## src/rtl/pc_sequencer.sv

```systemverilog
// Program-counter sequencer: sequential fetch, conditional/indirect branches,
// stall-deferred redirects and a HALTED state that only reset can leave.
module pc_sequencer #(
  parameter int                 ADDR_W    = 16,
  parameter int                 OFF_W     = 9,
  parameter logic [ADDR_W-1:0]  RESET_VEC = '0
) (
  input  logic              clk,
  input  logic              rst,
  input  logic              stall,
  input  logic              branch_en,
  input  logic              branch_reg,
  input  logic [2:0]        cond,
  input  logic [OFF_W-1:0]  offset,
  input  logic [ADDR_W-1:0] reg_target,
  input  logic              Z,
  input  logic              N,
  input  logic              V,
  input  logic              halt_req,
  output logic [ADDR_W-1:0] pc,
  output logic [ADDR_W-1:0] pc_plus2,
  output logic              taken,
  output logic              flush,
  output logic              halted
);

  typedef enum logic {RUN = 1'b0, HALTED = 1'b1} state_t;

  state_t              state, state_next;
  logic [ADDR_W-1:0]   pc_next;
  logic                pend_valid, pend_valid_next;
  logic [ADDR_W-1:0]   pend_addr, pend_addr_next;
  logic                flush_next;
  logic                cond_true;
  logic [ADDR_W-1:0]   off_ext;
  logic [ADDR_W-1:0]   imm_target;
  logic [ADDR_W-1:0]   target;

  always_comb begin
    cond_true = 1'b0;
    case (cond)
      3'b000:  cond_true = ~Z;
      3'b001:  cond_true = Z;
      3'b010:  cond_true = ~Z & ~N;
      3'b011:  cond_true = N;
      3'b100:  cond_true = Z | ~N;
      3'b101:  cond_true = N | Z;
      3'b110:  cond_true = V;
      default: cond_true = 1'b1;
    endcase
  end

  // Offsets count half-words; all sums wrap modulo 2^ADDR_W.
  assign off_ext    = {{(ADDR_W-OFF_W){offset[OFF_W-1]}}, offset};
  assign pc_plus2   = pc + {{(ADDR_W-2){1'b0}}, 2'b10};
  assign imm_target = pc_plus2 + {off_ext[ADDR_W-2:0], 1'b0};
  assign target     = branch_reg ? reg_target : imm_target;
  assign taken      = branch_en & cond_true & (state == RUN);
  assign halted     = (state == HALTED);

  always_comb begin
    state_next      = state;
    pc_next         = pc;
    pend_valid_next = pend_valid;
    pend_addr_next  = pend_addr;
    flush_next      = 1'b0;
    if (state == RUN) begin
      if (stall) begin
        if (taken && !pend_valid) begin
          pend_valid_next = 1'b1;
          pend_addr_next  = target;
        end
      end else if (pend_valid) begin
        // Deferred redirect has priority over whatever is decoded this cycle.
        pc_next         = pend_addr;
        pend_valid_next = 1'b0;
        flush_next      = 1'b1;
      end else if (halt_req) begin
        state_next = HALTED;
      end else if (taken) begin
        pc_next    = target;
        flush_next = 1'b1;
      end else begin
        pc_next = pc_plus2;
      end
    end
  end

  always_ff @(posedge clk or posedge rst) begin
    if (rst) begin
      state      <= RUN;
      pc         <= RESET_VEC;
      pend_valid <= 1'b0;
      pend_addr  <= '0;
      flush      <= 1'b0;
    end else begin
      state      <= state_next;
      pc         <= pc_next;
      pend_valid <= pend_valid_next;
      pend_addr  <= pend_addr_next;
      flush      <= flush_next;
    end
  end

endmodule
```

## config.mk

```make
export PLATFORM = ihp-sg13g2
export DESIGN_NAME = pc_sequencer
export DESIGN_NICKNAME = d
export VERILOG_FILES = /design/src/rtl/pc_sequencer.sv
export SDC_FILE = /design/constraint.sdc
export NUM_CORES = 1
export LEC_CHECK = 0
export BUFFER_PORTS_ARGS = -buffer_cell sg13g2_buf_2
export CORE_MARGIN = 20
export CORE_UTILIZATION = 45
export CTS_BUF_LIST = sg13g2_buf_4
export DETAILED_ROUTE_END_ITERATION = 6
export PLACE_DENSITY_LB_ADDON = 0.08
export SLEW_MARGIN = 20
export SYNTH_ARGS = -nofsm -noshare
export SYNTH_HDL_FRONTEND = slang
export SYNTH_SLANG_ARGS = --single-unit
```

## constraint.sdc

```tcl
create_clock -name clk -period 3.3 [get_ports clk]
set_input_delay 0.99 -clock clk [delete_from_list [all_inputs] [get_ports clk]]
set_output_delay 0.99 -clock clk [all_outputs]
set_load 0.02 [all_outputs]
```

Word level (Yosys, flattened, before mapping)
Index checks and enable logic that the tools add are counted.
{"block": "op_classes", "reduce_logical": 6, "bitwise_logic": 9, "mux": 16, "add_sub_neg": 2, "n_eq_ne": 8}
{"operator": "$mux W16", "count": 4}
{"operator": "$add A16 B16 Y16", "count": 1}
{"operator": "$add A16 B2 Y16 const B", "count": 1}
{"operator": "$mux W1", "count": 11}
{"operator": "$eq A3 B3 Y1 const B", "count": 3}
{"operator": "$pmux W1 S7", "count": 1}
{"operator": "$eq A3 B2 Y1 const B", "count": 2}
{"operator": "$reduce_and A3 Y1", "count": 2}
{"operator": "$ne A2 B1 Y1 const B", "count": 2}
{"operator": "$not A1 Y1", "count": 4}
{"operator": "$and A1 B1 Y1", "count": 3}
{"operator": "$eq A3 B1 Y1 const B", "count": 1}
{"operator": "$logic_not A3 Y1", "count": 1}
{"operator": "$or A1 B1 Y1", "count": 2}
{"operator": "$reduce_and A2 Y1", "count": 1}
{"operator": "$logic_and A1 B1 Y1", "count": 1}
{"operator": "$logic_not A1 Y1", "count": 1}
{"block": "totals", "elab_cells": 46, "out_inout_bits": 35, "ff_bits": 35, "in_bits": 37}

Longest topological paths before layout
Gate-level depths: netlist of run 1.
{"block": "depth", "word_depth": 10, "ltp_mapped": 13, "ltp_nobuf": 10}

Worst setup path before layout of run 1
No wires, ideal clock.
{"block": "synth_path", "path_type": "input -> output", "start": "input port N", "end": "output port taken", "arrival_ps": 1732, "stages": 7, "t_required_ps": 2310, "slack_ps": 578, "cell_sequence": "nor2_1 > nand3b_1 > nand4_1 > a21o_1 > buf_1 > inv_1 > buf_1"}
{"block": "synth_between", "elab_chain_cells": 5, "word_cells_on_any_way": 7, "classes_between": "mux: 1; bitwise: 6"}
{"element": "from (decl)", "line": "17", "source": "input logic N,"}
{"element": "$not A1 Y1", "line": "44, 46"}
{"element": "$or A1 B1 Y1 or $and A1 B1 Y1 (tied branches)", "line": "46, 44"}
{"element": "$pmux W1 S7 *", "line": "41", "source": "case (cond)"}
{"element": "$and A1 B1 Y1 * (2 in a row)", "line": "58", "source": "assign taken = branch_en & cond_true & (state == RUN);"}
{"element": "to (decl)", "line": "22", "source": "output logic taken,"}
Mark *: on every way between the ends. The rest lies on a longest branch, timed or not.

Worst setup path after layout of run 1
{"block": "layout_path", "start": "register pc[1]", "end": "output port pc_plus2[13]"}
{"block": "layout_between", "elab_chain_cells": 1}
{"element": "from (decl)", "line": "20", "source": "output logic [ADDR_W-1:0] pc,"}
{"element": "from (signal assigned)", "line": "98", "source": "pc <= pc_next;"}
{"element": "$add A16 B2 Y16", "line": "55", "source": "assign pc_plus2 = pc + {{(ADDR_W-2){1'b0}}, 2'b10};"}
{"element": "to (decl)", "line": "21", "source": "output logic [ADDR_W-1:0] pc_plus2,"}
No other way between the ends.

==> flow_summary.json, run 1 <==
{
  "cts_post_setup_buffers_inserted": 0,
  "end_kind": "output pin",
  "cts.hold.buffers_added": 0,
  "clk_pin_slew_ns": 0.04,
  "worstPathRequired_ns": 2.31,
  "n_tap_cell": 0,
  "rows": 29,
  "min_delay_path_depth": 2,
  "vias_per_cell": 6.32,
  "layout.nets": 551,
  "ys.flop_type": "dfrbpq_1",
  "finalWirelength_um": 13900,
  "dr.pass1.iters": 4,
  "tightest_slew_ns": 0.323,
  "hp-start": "pend_addr[0]",
  "hpwl_um": 11100,
  "post_cts_resized": 0,
  "multi_input_area_um2": 3530,
  "drv_cap": 0,
  "htree_num_levels": 3,
  "cts_buffers": 9,
  "pre_cts_slack_ns": 0.396,
  "ys_seq_elements": 35,
  "diodes": 0,
  "reg2reg_slack_ns": 0.98,
  "routedWlPerCell_um": 26.9,
  "die_w_um": 154,
  "antenna_found_initial": 0,
  "drv_fanout": 0,
  "clkLatencyLatePin_ns": 0.23,
  "final_area_um2": 6470,
  "synthCells": 434,
  "io_pins": 72,
  "synth_cell_types": 39,
  "syn-num-nets": 471,
  "regArea_um2": 1710,
  "slew_violations": 0,
  "ir_drop_v": 0.00212,
  "rr_endpoint": "pc[15]",
  "yosys_warnings": 1,
  "worst_slack_ns": 0.527,
  "fmax_ghz": 0.361,
  "grt_pass1_wl_um": 22000,
  "drive_gt1_share_pct": 18.4,
  "path_max_fanout": 7,
  "p_per_area_nw_per_um2": 143,
  "status": "completed",
  "finalSetupTns_ns": 0,
  "cts.sinks": 35,
  "avgSynthCellArea_um2": 13.5,
  "synth-compound-area-share_pct": 19.1,
  "relSlewSlack_pct": 87.1,
  "fin_crit_sh_pct": 84.0,
  "setup_violations": 0,
  "critPathKind": "flop to output pin",
  "cts.path.max_buffers": 2,
  "critPathArrivalTime_ns": 1.78,
  "core_area_um2": 12500,
  "leakage_uw": 0.398,
  "synthSimpleGateAreaFrac_pct": 27.8,
  "hp-class": "flop to flop",
  "cts_root_buffer": "buf_4",
  "ant_nets": 0,
  "seq_area_frac_synth_pct": 29.2,
  "period_needed_ns": 2.77,
  "grt-ovfl-total": 0,
  "report.final.hold_viol_count": 0,
  "synthesis.area_um2": 5870,
  "fill_cells": 771,
  "grt_start_max_net_pins": 9,
  "critPathLaunchType": "flop",
  "synthMuxAreaShare_pct": 5.26,
  "synth-xor-area-share_pct": 7.92,
  "min_to": "pend_addr[0]",
  "cts_tree": "done",
  "r2r_start": "pc[3]",
  "first_iter_violations": 204,
  "r2r.worst_path.cells": 10,
  "rsz0062_at_grt": "false",
  "placed_cell_area_um2": 6310,
  "syn2layout_area_growth_pct": 10.3,
  "num_vias": 3266,
  "initial_core_util_pct": 47.1,
  "fp.dieH_um": 154,
  "numPortBuffers": 71,
  "clock_skew_ns": 0.00503,
  "synth_comb_area_leader": "simple AND/OR/NAND/NOR gates",
  "grt_pass1_vias": 3399,
  "grt_use_total_pct": 8.04,
  "drcViolationCount": 0,
  "die-area_um2": 23800,
  "gp_congestion": 0.520
}
-- registers in the layout (all words and copies together), names as in the netlist --
name        cells
pc             16
halted          1
flush           1
pend_addr      16
pend_valid      1
-- logic make-up (layout without fill, tap and decap cells) --
family / Yosys count / in the layout
flops: 35 / 35
simple gates: 172 / 172
xor+xnor: 32 / 32
compound gates: 111 / 111
buf+inv: 67 / 150
mux: 17 / 17
-- stage by stage --
step / util [%] / hold WS [ns] / power, µW / cells
after floorplan: - / 0.260 / 669 / 434
after CTS: 51.9 / 0.290 / 928 / 517
after detailed placement: 50.6 / 0.277 / 711 / 503
after global routing: 51.9 / 0.312 / 961 / 517
after global placement: 50.6 / 0.277 / 710 / 503
final: 51.9 / 0.289 / 924 / 517
-- power breakdown --
group	switching [µW]	internal (µW)
Clock	115	105
Sequential	7.71	562
Combinational	77.1	57.2
-- layout make-up --
| cell class | count | area share, % |
|---|---|---|
| clock buffer | 9 | 2.02 |
| sequential | 35 | 26.5 |
| multi-input combinational | 332 | 54.5 |
| clock inverter | 5 | 0.421 |
| timing repair buffer | 109 | 14.2 |
| inverter | 27 | 2.33 |
-- cell usage after synthesis (12+ instances only) --
| cell type | count | area [µm²] |
|---|---|---|
| a21oi_1 | 32 | 290 |
| a221oi_1 | 12 | 174 |
| and2_1 | 12 | 109 |
| buf_1 | 24 | 174 |
| dfrbpq_1 | 35 | 1710 |
| inv_1 | 25 | 136 |
| mux2_1 | 17 | 308 |
| nand2_1 | 41 | 298 |
| nand3_1 | 15 | 136 |
| nor2_1 | 27 | 196 |
| o21ai_1 | 50 | 454 |
| xnor2_1 | 25 | 363 |
-- cell usage in the layout (no fill, tap or decap) --
cell,Yosys,routed
nor3_1,11,11
or2_1,4,4
nand4_1,6,6
nor2_1,27,27
or4_2,1,1
xor2_1,7,7
nand2_1,41,41
nand3b_1,9,9
nand2b_1,11,11
a21oi_1,32,32
nor2_2,1,1
inv_1,25,30
or4_1,2,2
nor2b_1,3,3
and3_1,9,9
nor4_1,8,8
a21oi_2,1,1
and4_1,1,1
a21o_1,9,9
buf_2,5,71
or3_1,1,1
dfrbpq_1,35,35
nor3_2,3,3
nand3_1,15,15
and2_1,12,12
nor4_2,3,3
mux2_1,17,17
a22oi_1,7,7
a221oi_1,12,12
nand2_2,1,1
o21ai_1,50,50
xnor2_1,25,25
buf_1,24,38
and3_2,1,1
or3_2,2,2
inv_2,2,2
buf_4,3,9
-- worst max path at each step --
stage	from	to	slack, ns	cells after the start
6_report	pc[1]	pc_plus2[13]	0.53	6
2_1_floorplan	N	taken	0.58	7
4_1_cts	pc[1]	pc_plus2[14]	0.49	6
5_1_grt	pc[1]	pc_plus2[14]	0.30	6
3_5_place_dp	offset[2]	pc[15]	0.40	10
3_3_place_gp	offset[0]	pc[15]	0.47	10
-- worst max-delay path, cell delays in order, from the launching register on --
cell      delay (ns)
dfrbpq_1        0.26
nand3_1         0.31
nor3_2          0.18
and3_1          0.23
nand3_1         0.17
xnor2_1         0.24
buf_2           0.16
-- per-layer routing --
metal / vias up / wire [µm] / global-route usage [%]
Metal5: - / 0 / 0
Metal4: 0 / 262 / 0
Metal3: 61 / 6650 / 13.4
Metal2: 1513 / 7010 / 19.4
Metal1: 1692 / - / -
(Power assumes the default switching activity.)
==> run 2: changes to the inputs <==
- clock period: 3.3 -> 2.6 ns (I/O delays scaled with it)
==> run 2 against run 1 <==
Net effect:
- cell count grew 2.7%
- wire length grew 2.6%
- first-iteration DRC count shrank 17%
- utilization grew 0.81 points
- die area is the same
- largest cell class unchanged
- global-route usage grew 0.20 points
==> flow_summary.json, run 2 (synthesized netlist as in run 1, its figures left out) <==
{
  "report.final.hold_viol_count": 0,
  "cts_tree": "done",
  "critPathKind": "flop to output pin",
  "rsz0062_at_grt": "false",
  "post_cts_resized": 0,
  "p_switching_uw": 254,
  "mostFrequentLayoutCells": "buf_2 (71), buf_1 (52), o21ai_1 (50)",
  "die_w_um": 154,
  "p_sw_share_pct": 21.6,
  "critPathArrivalTime_ns": 1.63,
  "min_to": "pend_addr[0]",
  "grt_use_total_pct": 8.24,
  "leakage_uw": 0.389,
  "reg2reg_slack_ns": 0.30,
  "path_cells": "nand4_1, nor3_2, and3_1, nand2_1, xnor2_1, buf_2",
  "p_clk_share_pct": 23.6,
  "p_per_area_nw_per_um2": 179,
  "grt_start_max_net_pins": 9,
  "drcViolationCount": 0,
  "clkLatencyLatePin_ns": 0.23,
  "clock_skew_ns": 0.00967,
  "drv_fanout": 0,
  "rows": 29,
  "slew_violations": 0,
  "internal_power_uw": 921,
  "numPortBuffers": 71,
  "drive_gt1_share_pct": 17.9,
  "syn2layout_area_growth_pct": 12.0,
  "htree_num_levels": 3,
  "n_tap_cell": 0,
  "initial_core_util_pct": 47.1,
  "routedWlPerCell_um": 26.9,
  "rr_endpoint": "pc[15]",
  "ir_drop_v": 0.00184,
  "vias_per_cell": 6.24,
  "cp_slowest_cell": "dfrbpq_1",
  "worstPathRequired_ns": 1.82,
  "p_seq_share_pct": 61.4,
  "cp_num_buf_inv": 1,
  "cts.path.max_buffers": 2,
  "grt-ovfl-total": 0,
  "fin_crit_sh_pct": 92.8,
  "ant_nets": 0,
  "num_vias": 3316,
  "status": "completed",
  "dr.pass1.iters": 4,
  "hpwl_um": 11600,
  "dp.cells": 512,
  "layout.nets": 565,
  "core_area_um2": 12500,
  "layout_commonest_cell": "buf_2",
  "hp-start": "pend_addr[0]",
  "final_core_util_pct": 52.7,
  "die-area_um2": 23800,
  "pwr-share-comb_pct": 15.0,
  "grt_pass1_vias": 3382,
  "antenna_found_initial": 0,
  "fmax_ghz": 0.414,
  "cts_root_buffer": "buf_4",
  "min_delay_path_depth": 2,
  "drt-metal2-wl_um": 7060,
  "finalWirelength_um": 14300,
  "setup_violations": 0,
  "whs_ns": 0.289,
  "metal3_length_um": 6610,
  "final_cells": 531,
  "clk_pin_slew_ns": 0.04,
  "critPathLaunchType": "flop",
  "hp-class": "flop to flop",
  "p_total_uw": 1180,
  "relSlewSlack_pct": 84.9,
  "drv_cap": 0,
  "cts.sinks": 35,
  "cts_buffers": 9,
  "end_kind": "output pin",
  "period_needed_ns": 2.41,
  "final_area_um2": 6570,
  "io_pins": 72,
  "placed_cell_area_um2": 6380,
  "fp.dieH_um": 154,
  "path_max_fanout": 8,
  "critPathTopFamily": "simple AND/OR/NAND/NOR gates",
  "first_iter_violations": 169,
  "diodes": 0,
  "fill_cells": 778,
  "grt_pass1_wl_um": 22200,
  "gp_congestion": 0.528,
  "tightest_slew_ns": 0.378,
  "metal4_length_um": 578,
  "r2r.worst_path.cells": 10,
  "r2r_start": "pc[1]",
  "largestRegisters": "pc (16), pend_addr (16)",
  "crit_path_max_incr_delay_ns": 0.28
}
-- run 2: cell type report --
| class | count | area (µm²) | area share [%] |
|---|---|---|---|
| repair buffers | 123 | 1020 | 15.5 |
| inverters | 27 | 151 | 2.29 |
| clock buffers | 9 | 131 | 1.99 |
| multi-input cells | 332 | 3530 | 53.7 |
| clock inverters | 5 | 27.2 | 0.414 |
| flip-flops and latches | 35 | 1710 | 26.1 |
-- run 2: worst max path at each step --
stage,startpoint,end,cells after the start
final,pc[6],pc_plus2[12],6
after global routing,pc[6],pc_plus2[12],6
after CTS,pc[6],pc_plus2[14],6
after detailed placement,offset[0],pc[15],10
after global placement,offset[0],pend_addr[10],11
after floorplan,offset[6],pc[15],11
-- run 2: through the flow --
step | worst slack [ns] | TNS [ns]
after floorplan | 0.196 | 0
after global placement | 0.0377 | 0
after detailed placement | -0.0241 | -0.0284
after CTS | 0.0146 | 0
after global routing | 0.0282 | 0
final | 0.187 | 0
-- run 2: power groups by stage --
| stage | Clock (µW) | Combinational [µW] | Sequential, µW |
|---|---|---|---|
| 6_report | 278 | 176 | 721 |
| 5_1_grt | 306 | 193 | 722 |
| 4_1_cts | 285 | 176 | 721 |
| 3_5_place_dp | 0 | 175 | 730 |
| 3_3_place_gp | 0 | 173 | 730 |
| 2_1_floorplan | 0 | 118 | 731 |
-- run 2: what timing repair did --
| action | 4_1_cts | 5_1_grt |
|---|---|---|
| hold buffers | 0 | 0 |
| endpoints found under the setup margin | 0 | 2 |
| setup buffers | 0 | 5 |
-- run 2: worst min-delay path, cell delays in order, from the launching register on --
cell and delay [ns]:
dfrbpq_1 0.18, nand2_1 0.03, o21ai_1 0.04
-- run 2: metal layers --
| layer | part of all wire, % | vias up | track usage [%] |
|---|---|---|---|
| Metal4 | 4.0 | 2 | 0.347 |
| Metal2 | 49 | 1493 | 19.9 |
| Metal5 | 0.14 | - | 0 |
| Metal1 | - | 1724 | - |
| Metal3 | 46 | 97 | 13.5 |
